===== config.mk =====
export PLATFORM = asap7
export DESIGN_NAME = dispatch_stage_flat
export DESIGN_NICKNAME = d
export VERILOG_FILES = /design/src/rtl/dispatch_stage_if.sv /design/src/rtl/dispatch_stage.sv /design/src/flat_wrapper.sv
export SDC_FILE = /design/constraint.sdc
export NUM_CORES = 1
export LEC_CHECK = 0
export ABC_AREA = 1
export BUFFER_PORTS_ARGS = -buffer_cell BUFx3_ASAP7_75t_R
export CORE_UTILIZATION = 57
export CORNER = BC
export DETAILED_ROUTE_END_ITERATION = 8
export PLACE_DENSITY = 0.86
export SLEW_MARGIN = 10
export SYNTH_ARGS = -nofsm -noshare
export SYNTH_HDL_FRONTEND = slang
export SYNTH_SLANG_ARGS = --single-unit

===== constraint.sdc =====
# times in ps, capacitances in fF
create_clock -name clk -period 380 [get_ports clk]
set_input_delay 57 -clock clk [delete_from_list [all_inputs] [get_ports clk]]
set_output_delay 57 -clock clk [all_outputs]
set_load 3 [all_outputs]

===== src/rtl/dispatch_stage_if.sv =====
// Rename-to-dispatch payload type and the bundle of rename, ROB, RS,
// completion and flush signals seen by dispatch_stage.
package dispatch_stage_pkg;
    typedef struct packed {
        logic [6:0]  pd_new;
        logic [6:0]  ps1;
        logic [6:0]  ps2;
        logic [31:0] imm;
    } rename_data_t;
endpackage

interface dispatch_stage_if #(
    parameter int unsigned NUM_PREGS = 128,
    parameter int unsigned ROB_IDX_W = 5
);
    import dispatch_stage_pkg::*;

    logic                 rn_valid;
    logic                 rn_ready;
    rename_data_t         rn_data;
    logic [1:0]           rn_fu;
    logic [6:0]           rn_opcode;
    logic                 rn_has_rd;
    logic                 rob_full;
    logic [ROB_IDX_W-1:0] rob_tail;
    logic                 rob_alloc;
    logic [2:0]           rs_full;
    logic [2:0]           di_en;
    rename_data_t         rs_data_out;
    logic [1:0]           fu_out;
    logic [6:0]           opcode_out;
    logic [ROB_IDX_W-1:0] rob_index_out;
    logic [NUM_PREGS-1:0] preg_rtable;
    logic                 wb_valid;
    logic [6:0]           wb_preg;
    logic                 flush;

    modport master (
        output rn_valid, rn_data, rn_fu, rn_opcode, rn_has_rd,
        output rob_full, rob_tail, rs_full, wb_valid, wb_preg, flush,
        input  rn_ready, rob_alloc, di_en, rs_data_out, fu_out,
        input  opcode_out, rob_index_out, preg_rtable
    );

    modport slave (
        input  rn_valid, rn_data, rn_fu, rn_opcode, rn_has_rd,
        input  rob_full, rob_tail, rs_full, wb_valid, wb_preg, flush,
        output rn_ready, rob_alloc, di_en, rs_data_out, fu_out,
        output opcode_out, rob_index_out, preg_rtable
    );
endinterface


===== src/rtl/dispatch_stage.sv =====
// Dispatch stage: one-entry skid buffer, ROB allocation, RS routing and the
// physical-register ready table. Define DISPATCH_WB_BYPASS_EN for same-cycle wb bypass.
module dispatch_stage #(
    parameter int unsigned NUM_PREGS = 128,
    parameter int unsigned ROB_IDX_W = 5
) (
    input  logic            clk,
    input  logic            reset,
    dispatch_stage_if.slave bus
);
    import dispatch_stage_pkg::*;

    logic                 r_buf_valid;
    rename_data_t         r_data;
    logic [1:0]           r_fu;
    logic [6:0]           r_opcode;
    logic                 r_has_rd;
    logic [NUM_PREGS-1:0] r_table;

    logic                 w_rs_ok;
    logic                 w_hazard;
    logic                 w_fire;
    logic                 w_rn_ready;
    logic                 w_accept;
    logic [2:0]           w_di_en;
    logic [NUM_PREGS-1:0] w_table_next;

    always_comb begin
        w_rs_ok = 1'b1;
        case (r_fu)
            2'd0:    w_rs_ok = !bus.rs_full[0];
            2'd1:    w_rs_ok = !bus.rs_full[1];
            2'd2:    w_rs_ok = !bus.rs_full[2];
            default: w_rs_ok = 1'b1;
        endcase
    end

`ifdef DISPATCH_WB_BYPASS_EN
    logic [NUM_PREGS-1:0] w_wb_onehot;

    always_comb begin
        w_wb_onehot = '0;
        if (bus.wb_valid) w_wb_onehot[bus.wb_preg] = 1'b1;
    end

    assign w_hazard        = 1'b0;
    assign bus.preg_rtable = r_table | w_wb_onehot;
`else
    // Hold one cycle when a source completes now, so the RS sees it ready at insert.
    assign w_hazard = bus.wb_valid &
                      (((r_data.ps1 != '0) && (bus.wb_preg == r_data.ps1)) ||
                       ((r_data.ps2 != '0) && (bus.wb_preg == r_data.ps2)));
    assign bus.preg_rtable = r_table;
`endif

    assign w_fire     = r_buf_valid & !bus.rob_full & w_rs_ok & !bus.flush & !w_hazard;
    assign w_rn_ready = !bus.flush & (!r_buf_valid | w_fire);
    assign w_accept   = bus.rn_valid & w_rn_ready;

    always_comb begin
        w_di_en = '0;
        if (w_fire) begin
            case (r_fu)
                2'd0:    w_di_en = 3'b001;
                2'd1:    w_di_en = 3'b010;
                2'd2:    w_di_en = 3'b100;
                default: w_di_en = 3'b000;
            endcase
        end
    end

    assign bus.rn_ready      = w_rn_ready;
    assign bus.rob_alloc     = w_fire;
    assign bus.di_en         = w_di_en;
    assign bus.rs_data_out   = r_data;
    assign bus.fu_out        = r_fu;
    assign bus.opcode_out    = r_opcode;
    assign bus.rob_index_out = bus.rob_tail;

    // Clear is applied after set so a same-cycle clear wins; p0 is hardwired ready.
    always_comb begin
        w_table_next = r_table;
        if (bus.wb_valid) w_table_next[bus.wb_preg] = 1'b1;
        if (w_fire && r_has_rd && (r_data.pd_new != '0)) w_table_next[r_data.pd_new] = 1'b0;
        w_table_next[0] = 1'b1;
    end

    always_ff @(posedge clk) begin
        if (reset) begin
            r_buf_valid <= 1'b0;
            r_data      <= '0;
            r_fu        <= '0;
            r_opcode    <= '0;
            r_has_rd    <= 1'b0;
            r_table     <= '1;
        end else begin
            r_table <= w_table_next;
            if (w_accept) begin
                r_buf_valid <= 1'b1;
                r_data      <= bus.rn_data;
                r_fu        <= bus.rn_fu;
                r_opcode    <= bus.rn_opcode;
                r_has_rd    <= bus.rn_has_rd;
            end else if (w_fire || bus.flush) begin
                r_buf_valid <= 1'b0;
            end
        end
    end
endmodule

===== src/flat_wrapper.sv =====
// flat-port wrapper written by rule: the top's interface ports become plain ports
module dispatch_stage_flat import dispatch_stage_pkg::*;
#(
    parameter int unsigned NUM_PREGS = 128,
    parameter int unsigned ROB_IDX_W = 5
)
  (clk, reset, bus_rn_valid, bus_rn_data, bus_rn_fu, bus_rn_opcode, bus_rn_has_rd, bus_rob_full, bus_rob_tail, bus_rs_full, bus_wb_valid, bus_wb_preg, bus_flush, bus_rn_ready, bus_rob_alloc, bus_di_en, bus_rs_data_out, bus_fu_out, bus_opcode_out, bus_rob_index_out, bus_preg_rtable);
  dispatch_stage_if #(.NUM_PREGS(NUM_PREGS), .ROB_IDX_W(ROB_IDX_W)) bus_i ();
  input  logic clk;
  input  logic reset;
  input wire logic [$bits(bus_i.rn_valid)-1:0] bus_rn_valid;
  input wire logic [$bits(bus_i.rn_data)-1:0] bus_rn_data;
  input wire logic [$bits(bus_i.rn_fu)-1:0] bus_rn_fu;
  input wire logic [$bits(bus_i.rn_opcode)-1:0] bus_rn_opcode;
  input wire logic [$bits(bus_i.rn_has_rd)-1:0] bus_rn_has_rd;
  input wire logic [$bits(bus_i.rob_full)-1:0] bus_rob_full;
  input wire logic [$bits(bus_i.rob_tail)-1:0] bus_rob_tail;
  input wire logic [$bits(bus_i.rs_full)-1:0] bus_rs_full;
  input wire logic [$bits(bus_i.wb_valid)-1:0] bus_wb_valid;
  input wire logic [$bits(bus_i.wb_preg)-1:0] bus_wb_preg;
  input wire logic [$bits(bus_i.flush)-1:0] bus_flush;
  output wire logic [$bits(bus_i.rn_ready)-1:0] bus_rn_ready;
  output wire logic [$bits(bus_i.rob_alloc)-1:0] bus_rob_alloc;
  output wire logic [$bits(bus_i.di_en)-1:0] bus_di_en;
  output wire logic [$bits(bus_i.rs_data_out)-1:0] bus_rs_data_out;
  output wire logic [$bits(bus_i.fu_out)-1:0] bus_fu_out;
  output wire logic [$bits(bus_i.opcode_out)-1:0] bus_opcode_out;
  output wire logic [$bits(bus_i.rob_index_out)-1:0] bus_rob_index_out;
  output wire logic [$bits(bus_i.preg_rtable)-1:0] bus_preg_rtable;
  assign bus_i.rn_valid = bus_rn_valid;
  assign bus_i.rn_data = bus_rn_data;
  assign bus_i.rn_fu = bus_rn_fu;
  assign bus_i.rn_opcode = bus_rn_opcode;
  assign bus_i.rn_has_rd = bus_rn_has_rd;
  assign bus_i.rob_full = bus_rob_full;
  assign bus_i.rob_tail = bus_rob_tail;
  assign bus_i.rs_full = bus_rs_full;
  assign bus_i.wb_valid = bus_wb_valid;
  assign bus_i.wb_preg = bus_wb_preg;
  assign bus_i.flush = bus_flush;
  assign bus_rn_ready = bus_i.rn_ready;
  assign bus_rob_alloc = bus_i.rob_alloc;
  assign bus_di_en = bus_i.di_en;
  assign bus_rs_data_out = bus_i.rs_data_out;
  assign bus_fu_out = bus_i.fu_out;
  assign bus_opcode_out = bus_i.opcode_out;
  assign bus_rob_index_out = bus_i.rob_index_out;
  assign bus_preg_rtable = bus_i.preg_rtable;
  dispatch_stage #(.NUM_PREGS(NUM_PREGS), .ROB_IDX_W(ROB_IDX_W)) u_core (.clk(clk), .reset(reset), .bus(bus_i));
endmodule

==> impl_metrics.toml, run 1 <==
[status]
outcome = "finished clean"

[yosys]
syn_inst = 1208
synth_comb_area_leader = "compound AO/OA/AOI/OAI gates"
ys_ff_latch = 191
synthXorXnorAreaFrac_pct = 1.84
yosys_warnings = 1
yosysUniqueCellTypes = 25
synth-compound-area-share_pct = 27.0
ys_seq_area_share_pct = 34.7
synth-simple-area-share_pct = 24.7
syn-mean-instance-area_um2 = 0.133
synthAdderAreaFrac_pct = 0
syn-num-nets = 1292
synth.cell_area_um2 = 161

[route]
detailroute.wirelength.m4_um = 555
drt_wl_total_um = 3730
wl_per_cell_um = 2.42
vias = 11600
m2Wirelength_um = 1290
via_per_inst = 7.55
drt_iter0_drc = 229
routed-wl-m3_um = 1740
drcViolationCount = 0
drt-pass1-iter-count = 4
postRouteAntennaNets = 0

[die]
die_width_um = 18.8
rows = 61
initial_utilization_pct = 58.3
die_area_um2 = 353
fp.coreArea_um2 = 276
io-pin-count = 284
die_h_um = 18.8

[critical_path]
cp-start-kind = "flip-flop"
cp.required_ps = 323
critical_path_class = "flip-flop to output pin"
end_kind = "output pin"
critPathLaunch = "u_core.bus.rs_data_out[40]"
crit_arrival_ps = 251
worst_r2r_startpoint = "u_core.bus.rs_data_out[34]"
cp_max_fo = 5

[layout]
drive_gt1_share_pct = 33.1
num-nets-final = 1488
final_common_cell = "BUFx3"
finish.utilization_pct = 68.1
n_fill_cell = 1333
stdcell_count = 1539
diodes = 0
area_growth_pct = 17.0
final_cell_mix = "280 x BUFx3, 213 x INVx1, 193 x OAI21x1"

[min_path]
hold_start = "bus_rn_data[10]"
hold_class = "input port to flip-flop"

[clock_network]
clk_latency_ps = 66
cts_resized = 0
cts_hold_buf = 0
clk_pin_slew_ps = 22
cts_tree = "done"
cts_root_buf = "BUFx4"
cts.htree.levels = 4
clockBufferDepth = 2
cts_setup_buffers = 0
cts_sinks = 191
cts_made_buffers = 17

[global_route]
grt.overflow.total = 0
grt_pass1_vias = 10800
grt_pass1_wl_um = 5720
grt_max_degree = 63
grtUsageTotal_pct = 12.9

[power]
p_leak_nw = 125
p_per_area_nw_per_um2 = 9260
ir_worst_vdd_v = 0.00306

[place]
gp_congestion = 0.572
post-dp-hpwl_um = 2700
place_inst = 1507
io_buffers = 272

[sta]
relSlewSlack_pct = 41.8
finalCritPeriodShare_pct = 81.2
holdWs_ps = 4.47
setup_viol = 0
final.setup.tns_ps = 0
timing.fmax_ghz = 3.24
rsz0062_at_grt = "false"
hold_violations = 0
min_period_ps = 308
tightest_slew_ps = 186
finalMaxSlewViolations = 0
fin_skew_ps = 5.95

[job]
maxCapViolCount = 0
worst max-delay path, cell delays in order (launching register included):
cell and delay [ps]:
DFFHQNx1 46, XNOR2x1 21, NOR2x1 12, NAND2x1 16
NOR2x1 10, NAND2x1 10, NAND2x1 8, AOI21x1 23
AND3x1 24, BUFx3 15
report_power, final:
group / leakage (nW) / switching [mW] / internal [mW] / total (mW)
clock: 5.83 / 0.331 / 0.399 / 0.729
sequential: 26.2 / 0.00935 / 0.770 / 0.779
combinational: 92.7 / 0.155 / 0.0768 / 0.232
registers in the layout (all words and copies together), names as in the netlist:
name	count
u_core.bus.fu_out	2
u_core.bus.opcode_out	7
u_core.bus.preg_rtable	127
u_core.bus.rs_data_out	53
u_core.r_buf_valid	1
u_core.r_has_rd	1
path summary, 6_finish.rpt:
kind | cells after the start | to | slack (ps)
hold reg to reg | 3 | u_core.bus.rs_data_out[13] | 45
setup / recovery | 9 | bus_di_en[2] | 72
hold / removal | 3 | u_core.bus.rs_data_out[10] | 4
setup reg to reg | 11 | u_core.bus.rs_data_out[2] | 95
synthesized netlist by cell type, drive strengths merged:
| cell | instances | area, um2 |
|---|---|---|
| INV | 215 | 9.40 |
| BUF | 112 | 9.42 |
| OAI22 | 1 | 0.146 |
| AND4 | 1 | 0.102 |
| AND2 | 5 | 0.437 |
| NAND2 | 19 | 1.66 |
| NOR2 | 11 | 0.962 |
| TIEHI | 1 | 0.0437 |
| XNOR2 | 8 | 1.33 |
| AO21 | 1 | 0.0875 |
| OR4 | 39 | 3.98 |
| OR3 | 1 | 0.0875 |
| NOR3 | 129 | 20.7 |
| NAND3 | 68 | 10.9 |
| OA21 | 127 | 13.0 |
| OAI21 | 193 | 22.5 |
| AOI21 | 66 | 7.70 |
| DFFHQN | 191 | 55.7 |
| AND3 | 10 | 0.875 |
| XOR2 | 10 | 1.63 |
per-stage QoR:
| stage | cell area [um2] | setup slack [ps] | power (mW) |
|---|---|---|---|
| floorplan | 161 | 109 | 0.984 |
| global placement | 181 | 94.3 | 1.03 |
| detailed placement | 181 | 91.3 | 1.04 |
| CTS | 188 | 69.5 | 1.74 |
| global route | 188 | 62.0 | 1.77 |
| finish | 188 | 71.5 | 1.74 |
cell type report:
type	count	area, um2	share of cell area (%)
inverter	215	9.45	5.03
timing repair buffer	289	25.8	13.7
tap	122	3.56	1.89
tie	1	0.0437	0.0233
clock inverter	10	2.22	1.18
sequential	191	55.7	29.6
clock buffer	22	4.99	2.65
multi-input combinational	689	86.1	45.8
cells by family after synthesis:
logic type,count (synthesis)
xor+xnor,18
flops,191
other cells,1
buf+inv,327
compound gates,388
simple gates,283
routing by layer:
layer  vias up  GRT usage, %  share of wire, %
M7           -             0                 0
M6           0        0.0533                 0
M5           6          3.33               3.7
M4         163          6.97                15
M3         840          24.5                47
M2        6244          28.5                35
M1        4367             -                 -
No activity file was read; power rests on OpenSTA's default activity.
==> inputs of run 2 (changes only) <==
--- a/config.mk
+++ b/config.mk
@@ -7,10 +7,10 @@
 export LEC_CHECK = 0
 export ABC_AREA = 1
 export BUFFER_PORTS_ARGS = -buffer_cell BUFx3_ASAP7_75t_R
-export CORE_UTILIZATION = 57
+export CORE_UTILIZATION = 50
 export CORNER = BC
 export DETAILED_ROUTE_END_ITERATION = 8
-export PLACE_DENSITY = 0.86
+export PLACE_DENSITY = 0.8
 export SLEW_MARGIN = 10
 export SYNTH_ARGS = -nofsm -noshare
 export SYNTH_HDL_FRONTEND = slang
==> constraint.sdc (replaced) <==
# times in ps, capacitances in fF
create_clock -name clk -period 280 [get_ports clk]
set_input_delay 42 -clock clk [delete_from_list [all_inputs] [get_ports clk]]
set_output_delay 42 -clock clk [all_outputs]
set_load 3 [all_outputs]
==> run 2 against run 1 <==
The run now ends with setup timing unresolved. Critical path depth unchanged. Worst hold slack worse by 1.6 ps. Sequential share of layout area down 1.3 points. Non-clock buffer count up 93. Global-route usage down 0.69 points. Worst setup slack worse by 76 ps. First-iteration DRC count up 35%. Cell area up 4.7%. Via count up 3.2%. Count of clock-buffer cells in the layout up 1. Sequential cell count unchanged. Clock power up 41%.
==> impl_metrics.toml, run 2 (synthesized netlist as in run 1, its figures left out) <==
[sta]
relSlewSlack_pct = 45.6
tightest_slew_ps = 174
final.setup.tns_ps = -11.4
min_period_ps = 285
holdWs_ps = 2.90
fin_skew_ps = 5.29
setup_viol = 3
finalWorstSetupSlack_ps = -4.96
finalCritPeriodShare_pct = 102
hold_violations = 0
finalMaxSlewViolations = 0
rsz0062_at_grt = "true"
timing.fmax_ghz = 3.51

[place]
gp_congestion = 0.568
pre_cts_ws_ps = 21.6
place_inst = 1537
io_buffers = 272
post-dp-hpwl_um = 2810
dpl_cell_area_um2 = 184

[global_route]
grt.overflow.total = 0
grt_max_degree = 65
grtUsageTotal_pct = 12.2
grt_pass1_wl_um = 6030
grt_pass1_vias = 11100

[status]
violations = "setup timing"
outcome = "finished, violations left"

[die]
initial_utilization_pct = 50.4
fp.coreArea_um2 = 319
rows = 66
die_width_um = 19.9
io-pin-count = 284
die_area_um2 = 397
die_h_um = 19.9

[clock_network]
clockBufferDepth = 2
cts_tree = "done"
cts_sinks = 191
clk_latency_ps = 66
clk_pin_slew_ps = 19
cts.htree.levels = 4
cts_made_buffers = 17
cts_root_buf = "BUFx4"

[layout]
finish.utilization_pct = 61.7
stdcell_area_um2 = 197
num-nets-final = 1581
multi_input_area_um2 = 86.1
final_common_cell = "BUFx3"
final_cell_mix = "299 x BUFx3, 213 x INVx1, 193 x OAI21x1"
drive_gt1_share_pct = 37.2
n_fill_cell = 1497
area_growth_pct = 22.4
ff_latch_area_um2 = 55.7
largest_register_ffs = 127
diodes = 0
stdcell_count = 1642

[critical_path]
r2r_slack_ps = 5
critical_path_class = "flip-flop to output pin"
cp-start-kind = "flip-flop"
worst_r2r_startpoint = "u_core.bus.rs_data_out[32]"
crit_arrival_ps = 243
cp.required_ps = 238
timing.rr.end = "u_core.bus.preg_rtable[70]"
cp_max_fo = 4
rr_worst_depth = 12
end_kind = "output pin"

[power]
ir_worst_vdd_v = 0.00690
p_leak_nw = 134
power_mw = 2.44
p_per_area_nw_per_um2 = 12400

[min_path]
holdPathStages = 4
hold_class = "input port to flip-flop"
hold_start = "bus_rn_opcode[1]"
whs_endpoint = "u_core.bus.opcode_out[1]"

[route]
wl_per_cell_um = 2.43
drt_wl_total_um = 3980
drt-pass1-iter-count = 6
vias = 12000
drt_iter0_drc = 310
via_per_inst = 7.30
drcViolationCount = 0
postRouteAntennaNets = 0

[job]
maxCapViolCount = 0
==> run 2: routing by layer <==
layer  up-vias  share of wire (%)  wire, um  GRT usage [%]
M1        4554                  -         -              -
M2        6433                 36      1420           27.2
M3         842                 47      1890           24.0
M4         160                 13       537           5.52
M5           0                3.4       137           2.69
M6           0                  0         0              0
M7           -                  0         0              0
==> run 2: critical path, cell delays in order, from the launching register on <==
cell and delay, ps:
DFFHQNx1 47, BUFx3 18, XNOR2x2 25, NOR2x1 9, NAND2x1 9, NOR3x1 10, OAI21x1 9, NAND2x1 16
AOI21x1 14, BUFx3 18
==> run 2: final cells by class <==
cell class / instances / share of cell area, %
clock buffers: 23 / 2.76
flip-flops and latches: 191 / 28.3
multi-input cells: 689 / 43.8
clock inverters: 9 / 0.971
well taps: 132 / 1.96
inverters: 215 / 4.80
tie cells: 1 / 0.0222
repair buffers: 382 / 17.4
==> run 2: report_power, final <==
| part | switching (mW) | internal (mW) |
|---|---|---|
| Sequential | 0.0125 | 1.04 |
| Combinational | 0.221 | 0.130 |
| Clock | 0.446 | 0.586 |
==> run 2: worst max path at each step <==
stage	startpoint	endpoint
2_1_floorplan	bus_wb_preg[1]	u_core.bus.preg_rtable[115]
3_3_place_gp	bus_wb_preg[4]	u_core.bus.preg_rtable[32]
3_5_place_dp	bus_wb_preg[1]	u_core.bus.rs_data_out[46]
4_1_cts	u_core.bus.rs_data_out[41]	bus_di_en[2]
5_1_grt	u_core.bus.rs_data_out[32]	bus_rn_ready
6_report	u_core.bus.rs_data_out[32]	bus_rn_ready
==> run 2: timing repair <==
item,CTS,global route
pin swaps,15,7
setup endpoints to repair,4,8
hold buffers,64,0
setup buffers,10,0
endpoints found under the hold margin,64,0
resized for setup,0,2
==> inputs of run 3 (changes only) <==
--- a/config.mk
+++ b/config.mk
@@ -5,12 +5,11 @@
 export SDC_FILE = /design/constraint.sdc
 export NUM_CORES = 1
 export LEC_CHECK = 0
-export ABC_AREA = 1
 export BUFFER_PORTS_ARGS = -buffer_cell BUFx3_ASAP7_75t_R
-export CORE_UTILIZATION = 50
+export CORE_UTILIZATION = 49
 export CORNER = BC
 export DETAILED_ROUTE_END_ITERATION = 8
-export PLACE_DENSITY = 0.8
+export PLACE_DENSITY = 0.81
 export SLEW_MARGIN = 10
 export SYNTH_ARGS = -nofsm -noshare
 export SYNTH_HDL_FRONTEND = slang
==> run 3 against run 2 <==
Power down 7.7%. Worst hold slack better by 0.96 ps. Register-to-register slack better by 9 ps. Area after synthesis down 19%. The flow still finishes with violations (setup timing). Final cell count down 10%. Worst setup slack worse by 26 ps. Clock skew down 0.22 ps.
==> impl_metrics.toml, run 3 <==
[status]
outcome = "finished, violations left"
violations = "setup timing"

[clock_network]
cts.htree.levels = 4
cts_sinks = 191
cts_root_buf = "BUFx4"
cts_made_buffers = 17
clk_latency_ps = 65
clockBufferDepth = 2
cts_tree = "done"
clk_pin_slew_ps = 22

[sta]
fin_skew_ps = 5.07
holdWs_ps = 3.85
timing.fmax_ghz = 3.21
hold_violations = 0
final.setup.tns_ps = -136
finalMaxSlewViolations = 0
tightest_slew_ps = 109
min_period_ps = 311
finalCritPeriodShare_pct = 111
relSlewSlack_pct = 66.1
finalWorstSetupSlack_ps = -31.4
rsz0062_at_grt = "true"
setup_viol = 5

[critical_path]
crit_arrival_ps = 269
cp_max_fo = 4
end_kind = "output pin"
critical_path_class = "flip-flop to output pin"
cp-start-kind = "flip-flop"
cp.required_ps = 238

[yosys]
async_reset_ff_share_pct = 0
ys_seq_area_share_pct = 42.6
syn-num-nets = 1115
syn_inst = 1031
yosys_warnings = 1
ys_ff_latch = 191
synth.cell_area_um2 = 131
syn-mean-instance-area_um2 = 0.127
yosysUniqueCellTypes = 33
ys_top_cells_by_count = "208 x INVx1, 191 x DFFHQNx1, 183 x AO21x1"
synth_largest_area_cell = "DFFHQNx1"
yosys_most_used_dff = "DFFHQNx1"
yosysMostFrequentCell = "INVx1"
synthTopCellsByArea = "DFFHQNx1 43%, OA22x2 12%, AO21x1 12%"
synth_top_area_share_pct = 42.6

[route]
drt_wl_total_um = 3490
wl_per_cell_um = 2.38
drt_iter0_drc = 264
vias = 10900
drcViolationCount = 0
drt-pass1-iter-count = 4
via_per_inst = 7.44
postRouteAntennaNets = 0

[die]
die_area_um2 = 336
die_h_um = 18.3
fp.coreArea_um2 = 264
die_width_um = 18.3
io-pin-count = 284
rows = 60
initial_utilization_pct = 49.5

[power]
power.net_switching_uw = 647
p_leak_nw = 121
p_int_mw = 1.61
sw_frac_of_total_pct = 28.7
power.share.sequential_pct = 47.5
p_clk_share_pct = 39.0
ir_worst_vdd_v = 0.00621
p_per_area_nw_per_um2 = 13500
power_mw = 2.25
combPwrFrac_pct = 13.5

[layout]
diodes = 0
n_fill_cell = 1298
drive_gt1_share_pct = 47.3
largest_register_ffs = 127
final_common_cell = "BUFx3"
stdcell_count = 1471
final_cell_mix = "296 x BUFx3, 207 x INVx1, 190 x DFFHQNx1"
area_growth_pct = 27.6
num-nets-final = 1422

[job]
maxCapViolCount = 0

[global_route]
grtUsageTotal_pct = 12.1
m3_usage_pct = 24.2
grt.overflow.total = 0
grt_pass1_wl_um = 5260
grt_pass1_vias = 10000
grt_busiest_layer = "M2"
grt_util_m4_pct = 5.42
grt_max_degree = 90
use_m2_pct = 26.7

[place]
gp_congestion = 0.576
post-dp-hpwl_um = 2510
place_inst = 1363
io_buffers = 272
pre_cts_ws_ps = 10.5

[min_path]
hold_class = "input port to flip-flop"
run 3: through the flow:
step | util (%) | instance area (um2)
floorplan | - | 131
global placement | 58.2 | 154
detailed placement | 58.2 | 154
CTS | 62.9 | 166
global route | 63.2 | 167
finish | 63.2 | 167
run 3: area by class of cell:
class / count / area (um2) / area share, %
multi-input combinational: 547 / 58.9 / 35.3
sequential: 191 / 55.7 / 33.4
timing repair buffer: 371 / 32.1 / 19.2
inverter: 209 / 9.20 / 5.51
clock inverter: 14 / 4.05 / 2.43
tap: 120 / 3.50 / 2.10
clock buffer: 18 / 3.44 / 2.06
tie: 1 / 0.0437 / 0.0262
run 3: final timing paths:
check	from	endpoint	slack, ps	cells after the start
worst max register to register	u_core.bus.rs_data_out[37]	u_core.bus.preg_rtable[73]	14	8
worst max-delay path	u_core.bus.rs_data_out[37]	bus_di_en[0]	-31	8
worst min register to register	u_core.bus.preg_rtable[5]	u_core.bus.preg_rtable[5]	50	2
worst min-delay path	bus_rn_data[25]	u_core.bus.rs_data_out[25]	4	3
run 3: critical path: stages (launching register included):
cell and delay (ps):
DFFHQNx1 42, XNOR2x2 27, OR4x1 26, OR5x1 30, AO21x1 21, NAND2x1 17
INVx2 11, AND3x1 14, BUFx3 15
run 3: logic make-up after synthesis:
| group | synth area share [%] |
|---|---|
| AO/OA/AOI/OAI | 32.8 |
| XOR/XNOR | 1.37 |
| buffers and inverters | 12.4 |
| flip-flops | 42.6 |
| other | 0.0334 |
| AND/OR/NAND/NOR | 10.9 |
run 3: what timing repair did:
action | 4_1_cts | 5_1_grt
endpoints found under the hold margin | 64 | 1
endpoints found under the setup margin | 5 | 5
hold buffers | 64 | 1
gates resized for setup | 3 | 0
pin swaps | 9 | 3
setup buffers | 4 | 7
run 3: routing by layer:
| layer | vias up | routed length (um) |
|---|---|---|
| M1 | 4104 | - |
| M2 | 5727 | 1160 |
| M3 | 940 | 1680 |
| M4 | 167 | 535 |
| M5 | 6 | 122 |
| M6 | 2 | 0 |
| M7 | - | 3 |
run 3: power by group through the flow:
stage	sequential, mW	clock, mW	combinational [mW]
2_1_floorplan	1.10	0	0.203
3_3_place_gp	1.11	0	0.275
3_5_place_dp	1.11	0	0.277
4_1_cts	1.07	0.876	0.301
5_1_grt	1.07	0.905	0.316
6_report	1.07	0.877	0.305
